<file path="config.mk">
export PLATFORM = ihp-sg13g2
export DESIGN_NAME = cdie_dielet_pm_responder
export DESIGN_NICKNAME = d
export VERILOG_FILES = /design/src/rtl/cdie_pm_pkg.sv /design/src/rtl/cdie_pm_sync_cell.sv /design/src/rtl/cdie_dielet_pm_responder.sv
export SDC_FILE = /design/constraint.sdc
export NUM_CORES = 1
export LEC_CHECK = 0
export BUFFER_PORTS_ARGS = -buffer_cell sg13g2_buf_1
export CAP_MARGIN = 30
export CORE_MARGIN = 25
export CORE_UTILIZATION = 50
export CTS_CLUSTER_DIAMETER = 80
export DETAILED_ROUTE_END_ITERATION = 8
export GPL_TIMING_DRIVEN = 0
export PLACE_DENSITY = 0.81
export SYNTH_ARGS = -nofsm -noshare
export SYNTH_HDL_FRONTEND = slang
export SYNTH_SLANG_ARGS = --single-unit
</file>
<file path="constraint.sdc">
create_clock -name clk -period 1.2 [get_ports clk]
set_clock_uncertainty 0.05 [all_clocks]
set_input_delay 0.12 -clock clk [delete_from_list [all_inputs] [get_ports clk]]
set_output_delay 0.12 -clock clk [all_outputs]
set_load 0.005 [all_outputs]
</file>
<file path="src/rtl/cdie_pm_pkg.sv">
// Shared types and default timing constants for the CDIE dielet power-management responder.
package cdie_pm_pkg;

  typedef enum logic [2:0] {
    Q_RUN,
    Q_REQUEST,
    Q_STOPPED,
    Q_EXIT,
    Q_DENIED,
    Q_CONTINUE
  } q_state_e;

  localparam int DEF_SYNC_STAGES  = 2;
  localparam int DEF_CNT_W        = 6;
  localparam int DEF_ACCEPT_DLY   = 4;
  localparam int DEF_DENY_TIMEOUT = 64;
  localparam int DEF_ISO_DLY      = 3;

endpackage

</file>
<file path="src/rtl/cdie_pm_sync_cell.sv">
// Multi-flop synchronizer for one asynchronous level input, with a selectable reset value.
module cdie_pm_sync_cell #(
  parameter int   STAGES  = 2,
  parameter logic RST_VAL = 1'b0
) (
  input  logic clk,
  input  logic rst,
  input  logic i_d,
  output logic o_q
);

  logic [STAGES-1:0] r_sync;

  always_ff @(posedge clk or posedge rst) begin
    if (rst) r_sync <= {STAGES{RST_VAL}};
    else     r_sync <= (r_sync << 1) | STAGES'(i_d);
  end

  assign o_q = r_sync[STAGES-1];

endmodule

</file>
<file path="src/rtl/cdie_dielet_pm_responder.sv">
// Dielet-side PM responder: Q-channel device, isolation ack and coherent drain ack,
// gated by a count of outstanding dielet transactions.
module cdie_dielet_pm_responder
  import cdie_pm_pkg::*;
#(
  parameter int SYNC_STAGES  = DEF_SYNC_STAGES,
  parameter int CNT_W        = DEF_CNT_W,
  parameter int ACCEPT_DLY   = DEF_ACCEPT_DLY,
  parameter int DENY_TIMEOUT = DEF_DENY_TIMEOUT,
  parameter int ISO_DLY      = DEF_ISO_DLY
) (
  input  logic             clk,
  input  logic             rst,
  input  logic             txn_start,
  input  logic             txn_done,
  input  logic             wake_req,
  input  logic             iso_req_b,
  output logic             iso_ack_b,
  input  logic             QREQn,
  output logic             QACCEPTn,
  output logic             QDENY,
  output logic             QACTIVE,
  input  logic             coherent_traffic_req,
  output logic             coherent_traffic_ack,
  output logic             txn_block,
  output logic [CNT_W-1:0] outstanding,
  output logic             pm_err
);

  localparam int IDLE_W = $clog2(ACCEPT_DLY + 1);
  localparam int TOT_W  = $clog2(DENY_TIMEOUT + 1);
  localparam int ISO_W  = $clog2(ISO_DLY + 1);

  logic w_sqreqn, w_s_iso_b, w_s_ctr;

  cdie_pm_sync_cell #(.STAGES(SYNC_STAGES), .RST_VAL(1'b0)) u_sync_qreq (
    .clk(clk), .rst(rst), .i_d(QREQn), .o_q(w_sqreqn));
  cdie_pm_sync_cell #(.STAGES(SYNC_STAGES), .RST_VAL(1'b0)) u_sync_iso (
    .clk(clk), .rst(rst), .i_d(iso_req_b), .o_q(w_s_iso_b));
  cdie_pm_sync_cell #(.STAGES(SYNC_STAGES), .RST_VAL(1'b0)) u_sync_ctr (
    .clk(clk), .rst(rst), .i_d(coherent_traffic_req), .o_q(w_s_ctr));

  q_state_e          r_state;
  logic [CNT_W-1:0]  r_cnt;
  logic [IDLE_W-1:0] r_idle_cnt;
  logic [TOT_W-1:0]  r_tot_cnt;
  logic [ISO_W-1:0]  r_iso_cnt;
  logic r_err, r_qaccept_n, r_qdeny, r_qactive, r_ctr_ack, r_txn_block;
  logic r_iso_ack, r_iso_pend, r_iso_dir;

  logic w_cnt_max, w_inc, w_dec, w_cnt_err, w_busy, w_q_err, w_blk_err;
  logic w_iso_tgt, w_accept, w_deny;

  assign w_cnt_max = (r_cnt == {CNT_W{1'b1}});
  assign w_inc     = txn_start & ~txn_done;
  assign w_dec     = txn_done & ~txn_start;
  assign w_cnt_err = (w_inc & w_cnt_max) | (w_dec & (r_cnt == '0));
  assign w_busy    = (r_cnt != '0) | txn_start | r_ctr_ack;
  assign w_q_err   = (r_state == Q_REQUEST) & w_sqreqn;
  assign w_blk_err = txn_start & r_txn_block;
  // A falling isolation request outside Q_STOPPED stays pending: the target holds at the current ack.
  assign w_iso_tgt = w_s_iso_b | ((r_state != Q_STOPPED) & r_iso_ack);
  assign w_accept  = (r_idle_cnt == IDLE_W'(ACCEPT_DLY - 1)) & ~w_busy;
  assign w_deny    = (r_tot_cnt == TOT_W'(DENY_TIMEOUT - 1));

  always_ff @(posedge clk or posedge rst) begin
    if (rst) begin
      r_cnt     <= '0;
      r_err     <= 1'b0;
      r_qactive <= 1'b0;
    end else begin
      if (w_inc & ~w_cnt_max)          r_cnt <= r_cnt + 1'b1;
      else if (w_dec & (r_cnt != '0))  r_cnt <= r_cnt - 1'b1;
      if (w_cnt_err | w_q_err | w_blk_err) r_err <= 1'b1;
      r_qactive <= w_busy | wake_req;
    end
  end

  always_ff @(posedge clk or posedge rst) begin
    if (rst) begin
      r_state     <= Q_STOPPED;
      r_qaccept_n <= 1'b0;
      r_qdeny     <= 1'b0;
      r_idle_cnt  <= '0;
      r_tot_cnt   <= '0;
      r_txn_block <= 1'b1;
    end else begin
      case (r_state)
        Q_STOPPED: begin
          r_txn_block <= 1'b1;
          if (w_sqreqn) r_state <= Q_EXIT;
        end
        Q_EXIT: begin
          r_txn_block <= 1'b1;
          if (r_iso_ack) begin
            r_qaccept_n <= 1'b1;
            r_txn_block <= w_s_ctr;
            r_state     <= Q_RUN;
          end
        end
        Q_RUN: begin
          r_txn_block <= w_s_ctr;
          r_idle_cnt  <= '0;
          r_tot_cnt   <= '0;
          if (!w_sqreqn) r_state <= Q_REQUEST;
        end
        Q_REQUEST: begin
          r_txn_block <= w_s_ctr;
          if (w_sqreqn) begin
            r_state <= Q_RUN;
          end else if (w_accept) begin
            r_qaccept_n <= 1'b0;
            r_txn_block <= 1'b1;
            r_state     <= Q_STOPPED;
          end else if (w_deny) begin
            r_qdeny <= 1'b1;
            r_state <= Q_DENIED;
          end else begin
            r_tot_cnt  <= r_tot_cnt + 1'b1;
            r_idle_cnt <= w_busy ? '0 : r_idle_cnt + 1'b1;
          end
        end
        Q_DENIED: begin
          r_txn_block <= w_s_ctr;
          if (w_sqreqn) begin
            r_qdeny <= 1'b0;
            r_state <= Q_CONTINUE;
          end
        end
        Q_CONTINUE: begin
          r_txn_block <= w_s_ctr;
          r_state     <= Q_RUN;
        end
        default: r_state <= Q_STOPPED;
      endcase
    end
  end

  always_ff @(posedge clk or posedge rst) begin
    if (rst)                                r_ctr_ack <= 1'b0;
    else if (!w_s_ctr)                      r_ctr_ack <= 1'b0;
    else if ((r_cnt == '0) && r_txn_block)  r_ctr_ack <= 1'b1;
  end

  // Any change of target (including a reversal mid-countdown) restarts the delay from 1.
  always_ff @(posedge clk or posedge rst) begin
    if (rst) begin
      r_iso_ack  <= 1'b0;
      r_iso_pend <= 1'b0;
      r_iso_dir  <= 1'b0;
      r_iso_cnt  <= '0;
    end else if (w_iso_tgt == r_iso_ack) begin
      r_iso_pend <= 1'b0;
    end else if (!r_iso_pend || (r_iso_dir != w_iso_tgt)) begin
      r_iso_dir <= w_iso_tgt;
      r_iso_cnt <= ISO_W'(1);
      if (ISO_DLY == 1) begin
        r_iso_ack  <= w_iso_tgt;
        r_iso_pend <= 1'b0;
      end else begin
        r_iso_pend <= 1'b1;
      end
    end else if (r_iso_cnt == ISO_W'(ISO_DLY - 1)) begin
      r_iso_ack  <= w_iso_tgt;
      r_iso_pend <= 1'b0;
    end else begin
      r_iso_cnt <= r_iso_cnt + 1'b1;
    end
  end

  assign iso_ack_b            = r_iso_ack;
  assign QACCEPTn             = r_qaccept_n;
  assign QDENY                = r_qdeny;
  assign QACTIVE              = r_qactive;
  assign coherent_traffic_ack = r_ctr_ack;
  assign txn_block            = r_txn_block;
  assign outstanding          = r_cnt;
  assign pm_err               = r_err;

endmodule

</file>
==> results of run 1 <==
-- per-layer routing --
| metal | up-vias | global-route usage (%) | wire length, um | share of wire (%) |
|---|---|---|---|---|
| Metal5 | - | 0 | 46 | 0.64 |
| Metal4 | 5 | 0 | 175 | 2.5 |
| Metal3 | 42 | 8.26 | 2810 | 39 |
| Metal2 | 840 | 14.2 | 4100 | 57 |
| Metal1 | 960 | - | - | - |
-- state kept, by name, summed over array words and instances, names as in the netlist --
| name | flops |
|---|---|
| r_iso_dir | 1 |
| r_state | 3 |
| r_iso_cnt | 2 |
| outstanding | 6 |
| r_iso_pend | 1 |
| u_sync_iso.r_sync | 2 |
| iso_ack_b | 1 |
| coherent_traffic_ack | 1 |
| r_idle_cnt | 3 |
| r_tot_cnt | 7 |
| QACCEPTn | 1 |
| QDENY | 1 |
| u_sync_ctr.r_sync | 2 |
| txn_block | 1 |
| pm_err | 1 |
| u_sync_qreq.r_sync | 2 |
| QACTIVE | 1 |
-- worst max-delay path, stage by stage, from the launching register on --
cell and delay (ns):
dfrbpq_2 0.19, or4_1 0.25, buf_2 0.11, nor3_2 0.16, nor2_2 0.07, a22oi_1 0.13
xnor2_1 0.14
-- power by group --
part | switching [mW] | internal, mW
registers | 0.133 | 1.91
clock network | 0.287 | 0.312
logic | 0.584 | 0.517
total | 1.00 | 2.74
-- cells by family after synthesis --
family | synth area share, %
XOR/XNOR | 1.64
AO/OA/AOI/OAI | 17.1
flip-flops | 49.7
buffers and inverters | 4.91
AND/OR/NAND/NOR | 26.1
multiplexers | 0.512
-- path summary, 6_finish.rpt --
path / to / slack [ns]
setup / recovery: outstanding[2] / -0.03
hold / removal: outstanding[5] / 0.11
setup reg to reg: outstanding[2] / -0.03
hold reg to reg: u_sync_iso.r_sync[1] / 0.15
max in group asynchronous: QACTIVE / 0.14
min in group asynchronous: r_tot_cnt[6] / 0.17
-- cells in the final DEF, fill, tap and decap left out, drive strengths merged --
cell         synthesis  layout
buf                  8      78
dfrbpq              36      36
a21oi               21      21
inv                 15      19
o21ai               19      19
nor2                19      19
nor3                16      16
a21o                12      12
nand2               11      11
nand2b               9       9
nand3                8       8
nor2b                8       8
a22oi                7       7
nor4                 6       6
or3                  4       4
xnor2                4       4
dlygate4sd3          0       4
or2                  4       4
or4                  3       3
nand3b               3       3
and3                 3       3
and4                 2       2
mux2                 1       1
nand4                1       1
a221oi               1       1
-- metrics by stage --
step	hold slack [ns]	total power [mW]	setup TNS [ns]
after detailed placement	0.134	2.91	-4.72
final	0.110	3.74	-0.0358
after floorplan	0.102	2.62	-0.0650
after global routing	0.0955	3.95	-0.525
after CTS	0.0187	3.66	-0.00442
after global placement	0.134	2.84	-5.73
-- final cells by class --
class	count	share of cell area [%]
flip-flops and latches	36	40.4
multi-input cells	162	38.3
repair buffers	66	14.5
clock buffers	12	3.46
inverters	15	1.85
plain buffers	4	1.03
clock inverters	4	0.494
-- repair_timing --
| item | 4_1_cts | 5_1_grt |
|---|---|---|
| resized for setup | 25 | 17 |
| endpoints found under the hold margin | 3 | 1 |
| hold buffers | 3 | 1 |
| pin swaps | 6 | 16 |
| setup endpoints to repair | 25 | 23 |
| cloned | 0 | 0 |
| setup buffers | 12 | 16 |
==> summary.md, run 1 <==
| Metric | Value |
|---|---|
| RR Startpoint | `outstanding[3]` |
| Status | `complete, but fails checks` |
| RSZ-0062 raised after global routing | `true` |
| Row count | `21` |
| TritonCTS clock tree | `done` |
| Final setup viols | `2` |
| Tap Count | `0` |
| Dpl cell area | `between 3000 and 4000 um^2` |
| Post-Syn Instances | `approximately 220` |
| Mapped Area | `3550 um^2` |
| Fin crit share | `103%` |
| Failing checks | `negative setup slack` |
| Critical setup path kind | `flop to flop` |
| Largest net degree at the start of global routing | `9` |
| Post-layout instance count excluding filler cells | `roughly 300` |
| Final core area utilization | `roughly 66%` |
| Worst r2r path cells | `6` |
| Register area share after synthesis | `approximately half` |
| Grt total ovfl | `0` |
| P per Cell Area | `849 nW/um^2` |
| Clk sinks | `36` |
| TritonCTS Buffers | `9` |
| Pre-antenna DRT Iters | `4` |
| FF/Latch Area | `approximately 1800 um^2` |
| Routed vias/inst | `6.18` |
| Ys Warns | `1` |
| Synthesis-to-finish area growth | `24.2%` |
| Synth top cells by count | `dfrbpq_1, a21oi_1, nor2_1, o21ai_1` |
| Minimum clock period | `~1.2 ns` |
| Max Fclk | `slightly above 0.8 GHz` |
| First-pass GRT wire length | `between 10000 and 15000 um` |
| PnR worst setup slack | `-0.0318 ns` |
| Peak VDD IR | `roughly 7.7 mV` |
| Total number of vias | `around 1800` |
| Post-route ant nets | `0` |
| Core Box Area | `between 6000 and 7000 um^2` |
| Post-Syn Nets | `approximately 230` |
| Placed cells | `between 200 and 300` |
| Crit path capture type | `flop` |
| CTS root buf | `buf_4` |
| Ports | `21` |
| Final Cell Area | `between 4000 and 5000 um^2` |
| Initial antenna violation count | `0` |
| Port Buffers | `20` |
| Clock-pin slew on the worst setup and hold paths | `around 0.04 ns` |
| Vias in the first global route | `approximately 1800` |
| Worst Path Arrival | `1.27 ns` |
| Remaining routing DRC violations | `0` |
| Net count, final | `between 300 and 400` |
| Layout cell share with drive strength beyond 1 | `between 15 and 20%` |
| Final Hold Fails | `0` |
| Max Slew Vio Count | `0` |
| Die Span X | `134 um` |
| Critical path peak fanout | `4` |
| Die Y | `approximately 130 um` |
| Ys flop type | `dfrbpq_1` |
| Type of origin of the critical path | `flop` |
| H-tree Lvls | `3` |
| Area of the multi-input gates | `between 1500 and 2000 um^2` |
| Req. time, crit path | `approximately 1.2 ns` |
| Post-synth top area share | `49.7%` |
| Avg WL per Cell | `around 24 um` |
| Yosys cell types | `30` |
| Mean Syn Cell Area | `16.0 um^2` |
| Worst slack at placement | `-0.323 ns` |
| Total track usage | `5.44%` |
| Worst Hold Class | `primary input to flop` |
| Post-synth top area cell | `dfrbpq_1` |
| Clock latency at the later pin of the worst-skew pair | `between 0.2 and 0.25 ns` |
| Initial Util | `53.5%` |
| Max Root-Sink Buffers | `2` |
| Worst rel slew slack | `90.3%` |
| DR iter-0 viols | `between 100 and 150` |
| Leakage | `between 150 and 200 nW` |
| Ant diodes | `0` |
| Hold_sp | `txn_start` |
| Routed WL | `between 7000 and 8000 um` |
| Hold path cells | `3` |
| Worst Max-Slew Pin Slew | `between 0.2 and 0.25 ns` |
| FF+latch count, synth | `36` |
| Max-cap viol count | `0` |
| Die ar. | `18000 um^2` |
| DPL Wire Length | `roughly 4700 um` |
| Crit. Startpoint | `outstanding[3]` |
| Fillers | `~330` |
| Most common cell in the netlist | `dfrbpq_1` |
| Max-fanout violation count | `0` |
| Placer Congestion | `0.479` |
| Ranking of synthesized cells by area | `dfrbpq_1, a21oi_1, o21ai_1, a21o_1, nor2_1` |
No activity file was read; power rests on OpenSTA's default activity.
==> run 2: changes to the inputs <==
--- a/config.mk
+++ b/config.mk
@@ -12,7 +12,7 @@
 export CTS_CLUSTER_DIAMETER = 80
 export DETAILED_ROUTE_END_ITERATION = 8
 export GPL_TIMING_DRIVEN = 0
-export PLACE_DENSITY = 0.81
+export PLACE_DENSITY = 0.78
 export SYNTH_ARGS = -nofsm -noshare
 export SYNTH_HDL_FRONTEND = slang
 export SYNTH_SLANG_ARGS = --single-unit
==> constraint.sdc (replaced) <==
create_clock -name clk -period 1.4 [get_ports clk]
set_clock_uncertainty 0.05 [all_clocks]
set_input_delay 0.14 -clock clk [delete_from_list [all_inputs] [get_ports clk]]
set_output_delay 0.14 -clock clk [all_outputs]
set_load 0.005 [all_outputs]
==> summary.md, run 2 (synthesis results as in run 1) <==
| Metric | Value |
|---|---|
| Avg WL per Cell | `22.4 um (-6.3%)` |
| DRT Metal2 WL | `3350 um (-18%)` |
| Ports | `21 (unchanged)` |
| Wire length on Metal4 | `143 um (-18%)` |
| Total number of vias | `1677 (-9.2%)` |
| Clock latency at the later pin of the worst-skew pair | `0.22 ns (about the same)` |
| Max Slew Vio Count | `0 (unchanged)` |
| P per Cell Area | `726 nW/um^2 (-14%)` |
| Worst r2r path cells | `8 (+2)` |
| R2r setup slk | `0.07 ns (+0.10 ns)` |
| Biggest register | `r_tot_cnt` |
| CTS root buf | `buf_4` |
| DR iter-0 viols | `78 (-28%)` |
| Routed vias/inst | `6.03 (-2.3%)` |
| Layout cell share with drive strength beyond 1 | `7.55% (-10 points)` |
| Area of the multi-input gates | `1620 um^2 (-4.0%)` |
| Largest net degree at the start of global routing | `9 (unchanged)` |
| Die ar. | `18000 um^2 (unchanged)` |
| Total track usage | `5.04% (-0.40 points)` |
| TritonCTS clock tree | `done` |
| Worst slack at placement | `-0.166 ns (+0.158 ns)` |
| PnR worst setup slack | `0.0728 ns (+0.105 ns)` |
| Fillers | `357 (+7.2%)` |
| Clk sinks | `36 (unchanged)` |
| Placed cells | `257 (unchanged)` |
| Vias in the first global route | `1744 (-1.8%)` |
| Port Buffers | `20 (unchanged)` |
| Leakage | `178 nW (+8.1%)` |
| Fin crit share | `94.8% (-7.9 points)` |
| Critical path peak fanout | `8 (+4)` |
| Most common cell after layout, fill and taps aside | `buf_1` |
| Net count, final | `284 (-6.0%)` |
| Pre-antenna DRT Iters | `4 (unchanged)` |
| Status | `finished, final reports clean` |
| Largest register FFs | `7 (unchanged)` |
| Post-route ant nets | `0 (unchanged)` |
| Worst Max-Slew Pin Slew | `0.242 ns (-0.00132 ns)` |
| Hold_sp | `wake_req` |
| Max Fclk | `0.753 GHz (-7.2%)` |
| Peak VDD IR | `5.73 mV (-26%)` |
| Post-layout instance count excluding filler cells | `278 (-7.0%)` |
| Core Box Area | `6630 um^2 (unchanged)` |
| First-pass GRT wire length | `10200 um (-5.5%)` |
| H-tree Lvls | `3 (unchanged)` |
| FF/Latch Area | `1770 um^2 (-0.82%)` |
| Worst Path Arrival | `1.37 ns (+0.10 ns)` |
| DPL Wire Length | `4590 um (-3.1%)` |
| Placer Congestion | `0.487 (+1.6%)` |
| Worst rel slew slack | `90.4% (about the same)` |
| Max-fanout violation count | `0 (unchanged)` |
| Row count | `21 (unchanged)` |
| Dpl cell area | `3810 um^2 (-0.33%)` |
| Clock-pin slew on the worst setup and hold paths | `0.04 ns (about the same)` |
| Hold path cells | `2 (-1)` |
| Initial antenna violation count | `0 (unchanged)` |
| Final Hold Fails | `0 (unchanged)` |
| Crit path capture type | `flop` |
| Final Cell Area | `4080 um^2 (-7.5%)` |
| Worst Hold End | `QACTIVE` |
| Metal3 WL | `2720 um (-3.3%)` |
| Commonest cells after routing, fill and taps aside | `buf_1, dfrbpq_1, a21oi_1` |
| Remaining routing DRC violations | `0 (unchanged)` |
| RR Startpoint | `outstanding[2]` |
| Final setup viols | `0 (-2)` |
| Max Root-Sink Buffers | `2 (unchanged)` |
| TritonCTS Buffers | `9 (unchanged)` |
| Power Total | `2.96 mW (-21%)` |
| Grt total ovfl | `0 (unchanged)` |
| Minimum clock period | `1.33 ns (+0.0954 ns)` |
| Die Span X | `134 um (unchanged)` |
| Initial Util | `53.5% (unchanged)` |
| Die Y | `134 um (unchanged)` |
| Critical setup path kind | `flop to flop` |
| Type of origin of the critical path | `flop` |
| Setup TNS | `0 ns (+0.0358 ns)` |
| Tap Count | `0 (unchanged)` |
| Reg2reg end | `r_tot_cnt[6]` |
| Worst Hold Class | `primary input to flop` |
| Ant diodes | `0 (unchanged)` |
| Req. time, crit path | `1.44 ns (+0.20 ns)` |
| Synthesis-to-finish area growth | `14.9%` |
| Routed WL | `6220 um (-13%)` |
| Max-cap viol count | `0 (unchanged)` |
## run 2: changes by cell type in the layout (fill, tap and decap cells not counted), sizes merged
cell	delta
buf	-20
dlygate4sd3	-1
## run 2: worst max-delay path, stage by stage, from the launching register on
cell and delay (ns):
dfrbpq_1 0.18, buf_2 0.11, or4_1 0.28, nor3_2 0.16, buf_1 0.11, buf_1 0.09, nor2_1 0.04, a21o_1 0.11
a21oi_1 0.08
## run 2: area by class of cell
type	instances	area share (%)
Sequential cell	36	43.3
Multi-Input combinational cell	162	39.7
Timing Repair Buffer	46	9.71
Clock buffer	9	3.21
Inverter	15	2.00
Buffer	6	1.51
Clock inverter	4	0.534
## run 2: worst max-delay path by stage
stage	from	end	slack, ns
floorplan	outstanding[3]	r_tot_cnt[0]	0.14
global placement	outstanding[2]	r_tot_cnt[3]	0.01
detailed placement	outstanding[3]	r_tot_cnt[0]	-0.17
CTS	outstanding[3]	r_tot_cnt[1]	0.001
global route	outstanding[2]	r_tot_cnt[6]	-0.01
finish	outstanding[2]	r_tot_cnt[6]	0.07
## run 2: metal layers
layer,global-route usage (%),share of wire [%],vias to the layer above
Metal1,-,-,927
Metal2,12.5,54,720
Metal3,8.12,44,30
Metal4,0,2.3,0
Metal5,0,0,-
## run 2: stage by stage
step                      util, %  hold slack (ns)
final                        61.5           0.0402
after global routing         61.5           0.0134
after CTS                    61.1           0.0301
after detailed placement     57.4            0.134
after global placement       55.7            0.134
after floorplan                 -            0.122
## run 2: power breakdown
group | total, mW | internal, mW | switching, mW
clock network | 0.477 | 0.244 | 0.233
registers | 1.75 | 1.62 | 0.125
logic | 0.736 | 0.331 | 0.405
total | 2.96 | 2.20 | 0.763
## run 2: what timing repair did
| action | in CTS | in global routing |
|---|---|---|
| resized for setup | 3 | 6 |
| hold endpoints to repair | 3 | 0 |
| endpoints found under the setup margin | 19 | 17 |
| setup buffers | 4 | 3 |
| gates cloned | 0 | 0 |
| pin swaps | 3 | 2 |
| hold buffers | 3 | 0 |
==> run 3: changes to the inputs <==
--- a/config.mk
+++ b/config.mk
@@ -5,14 +5,14 @@
 export SDC_FILE = /design/constraint.sdc
 export NUM_CORES = 1
 export LEC_CHECK = 0
-export BUFFER_PORTS_ARGS = -buffer_cell sg13g2_buf_1
 export CAP_MARGIN = 30
 export CORE_MARGIN = 25
 export CORE_UTILIZATION = 50
 export CTS_CLUSTER_DIAMETER = 80
 export DETAILED_ROUTE_END_ITERATION = 8
+export DONT_BUFFER_PORTS = 1
 export GPL_TIMING_DRIVEN = 0
-export PLACE_DENSITY = 0.78
+export PLACE_DENSITY = 0.74
 export SYNTH_ARGS = -nofsm -noshare
 export SYNTH_HDL_FRONTEND = slang
 export SYNTH_SLANG_ARGS = --single-unit
==> summary.md, run 3 (synthesis results as in run 1) <==
| Metric | Value |
|---|---|
| Status | `finished, final reports clean` |
| Leakage | `183 nW (+2.6%)` |
| Max Root-Sink Buffers | `2 (unchanged)` |
| Final setup viols | `0 (unchanged)` |
| Cell-internal power | `2.20 mW (+0.10%)` |
| Crit path capture type | `flop` |
| Ports | `21 (unchanged)` |
| Die Span X | `134 um (unchanged)` |
| Grt total ovfl | `0 (unchanged)` |
| R2r setup slk | `0.05 ns (-0.02 ns)` |
| Setup TNS | `0 ns (unchanged)` |
| Max Fclk | `0.742 GHz (-1.5%)` |
| Area of the multi-input gates | `1630 um^2 (+0.90%)` |
| Layout cell share with drive strength beyond 1 | `9.89% (+2.3 points)` |
| Final Cell Area | `4040 um^2 (-0.85%)` |
| DPL Wire Length | `4400 um (-4.0%)` |
| Fin crit share | `96.3% (+1.5 points)` |
| Total number of vias | `1682 (+0.30%)` |
| Clock-pin slew on the worst setup and hold paths | `0.04 ns (about the same)` |
| Type of origin of the critical path | `flop` |
| Worst Hold Class | `primary input to flop` |
| Worst Max-Slew Pin Slew | `0.240 ns (-0.00184 ns)` |
| Core Box Area | `6630 um^2 (unchanged)` |
| Dpl cell area | `3650 um^2 (-4.0%)` |
| Post-route ant nets | `0 (unchanged)` |
| Worst hold margin | `0.0490 ns (+0.00886 ns)` |
| Routed WL | `6200 um (-0.32%)` |
| Pre-antenna DRT Iters | `4 (unchanged)` |
| Switching power | `0.774 mW (+1.5%)` |
| Placer Congestion | `0.489 (+0.43%)` |
| Critical Path End | `r_tot_cnt[3]` |
| Die ar. | `18000 um^2 (unchanged)` |
| Worst rel slew slack | `90.4% (about the same)` |
| RR Startpoint | `outstanding[3]` |
| Largest register FFs | `7 (unchanged)` |
| Reg power frac | `59.9% (+0.9 points)` |
| Max Slew Vio Count | `0 (unchanged)` |
| Routed vias/inst | `6.40 (+6.0%)` |
| Net count, final | `269 (-5.3%)` |
| Reg2reg end | `r_tot_cnt[3]` |
| Initial Util | `53.5% (unchanged)` |
| TritonCTS clock tree | `done` |
| FF/Latch Area | `1770 um^2 (unchanged)` |
| Metal3 WL | `2820 um (+3.9%)` |
| Critical path peak fanout | `8 (unchanged)` |
| Die Y | `134 um (unchanged)` |
| Commonest cells after routing, fill and taps aside | `dfrbpq_1, buf_1, a21oi_1` |
| Tap Count | `0 (unchanged)` |
| Final core area utilization | `60.9% (-0.52 points)` |
| First-pass GRT wire length | `9990 um (-2.5%)` |
| TritonCTS Buffers | `9 (unchanged)` |
| Largest net degree at the start of global routing | `10 (+1)` |
| Clock share of power | `16.3% (+0.2 points)` |
| Clk sinks | `36 (unchanged)` |
| Critical setup path kind | `flop to flop` |
| Avg WL per Cell | `23.6 um (+5.4%)` |
| Final Hold Fails | `0 (unchanged)` |
| DRT Metal2 WL | `3280 um (-2.1%)` |
| Logic pwr share | `23.7% (-1.2 points)` |
| Minimum clock period | `1.35 ns (+0.0207 ns)` |
| Initial antenna violation count | `0 (unchanged)` |
| Wire length on Metal4 | `89 um (-38%)` |
| Biggest register | `r_tot_cnt` |
| Max-fanout violation count | `0 (unchanged)` |
| Total track usage | `4.95% (-0.096 points)` |
| Peak VDD IR | `3.80 mV (-34%)` |
| Worst Path Arrival | `1.41 ns (+0.04 ns)` |
| Req. time, crit path | `1.46 ns (+0.02 ns)` |
| H-tree Lvls | `3 (unchanged)` |
| RSZ-0062 raised after global routing | `true` |
| Row count | `21 (unchanged)` |
| Clock latency at the later pin of the worst-skew pair | `0.23 ns (about the same)` |
| Fillers | `348 (-2.5%)` |
| Most common cell after layout, fill and taps aside | `dfrbpq_1` |
| DR iter-0 viols | `153 (+96%)` |
| Crit. Startpoint | `outstanding[3]` |
| Max-cap viol count | `0 (unchanged)` |
| Switching share of power | `26.0% (+0.26 points)` |
| P per Cell Area | `736 nW/um^2 (+1.3%)` |
| Worst r2r path cells | `9 (+1)` |
| Vias in the first global route | `1669 (-4.3%)` |
| Port Buffers | `0 (-100%)` |
| Ant diodes | `0 (unchanged)` |
| CTS root buf | `buf_4` |
| Remaining routing DRC violations | `0 (unchanged)` |
| Synthesis-to-finish area growth | `14.0%` |
run 3: power by group through the flow:
stage               Combinational, mW  Sequential (mW)  Clock [mW]
floorplan                       0.495             1.74           0
global route                    0.788             1.81       0.540
detailed placement              0.617             1.80           0
finish                          0.705             1.78       0.486
CTS                             0.646             1.78       0.495
global placement                0.589             1.80           0
run 3: metal layers:
metal	track usage (%)	part of all wire, %
Metal2	12.1	53
Metal3	8.12	46
Metal4	0	1.4
Metal5	0	0
run 3: area by class of cell:
class	instances	share of cell area (%)
flip-flops and latches	36	43.7
multi-input cells	162	40.4
repair buffers	30	7.99
clock buffers	9	3.23
plain buffers	7	2.11
inverters	15	2.02
clock inverters	4	0.539
run 3: worst min-delay path by stage:
stage,startpoint,end,slack [ns],depth (start not counted)
after detailed placement,coherent_traffic_req,u_sync_ctr.r_sync[0],0.12,0
after CTS,txn_done,outstanding[5],0.04,3
after global routing,txn_done,outstanding[5],0.05,3
after global placement,QREQn,u_sync_qreq.r_sync[0],0.12,0
after floorplan,coherent_traffic_req,u_sync_ctr.r_sync[0],0.12,0
final,txn_done,outstanding[5],0.05,3
run 3: repair_timing:
action                                  4_1_cts  5_1_grt
pin swaps                                     3        6
endpoints found under the hold margin         5        0
setup buffers                                 4        6
hold buffers                                  5        0
endpoints found under the setup margin       18       22
resized for setup                             5        9
run 3: critical path, stage by stage (launching register included):
cell and delay (ns):
dfrbpq_2 0.20, buf_8 0.08, buf_16 0.07, or4_1 0.22, nor3_2 0.16, buf_8 0.12
or3_1 0.10, buf_8 0.09, nor3_1 0.03, a21o_1 0.11
run 3: metrics by stage:
step                cells  power [mW]  setup slack [ns]
CTS                   258        2.92            0.0110
detailed placement    236        2.42            -0.187
floorplan             221        2.24             0.142
finish                263        2.97            0.0521
global route          263        3.14           -0.0355
global placement      221        2.39           -0.0470
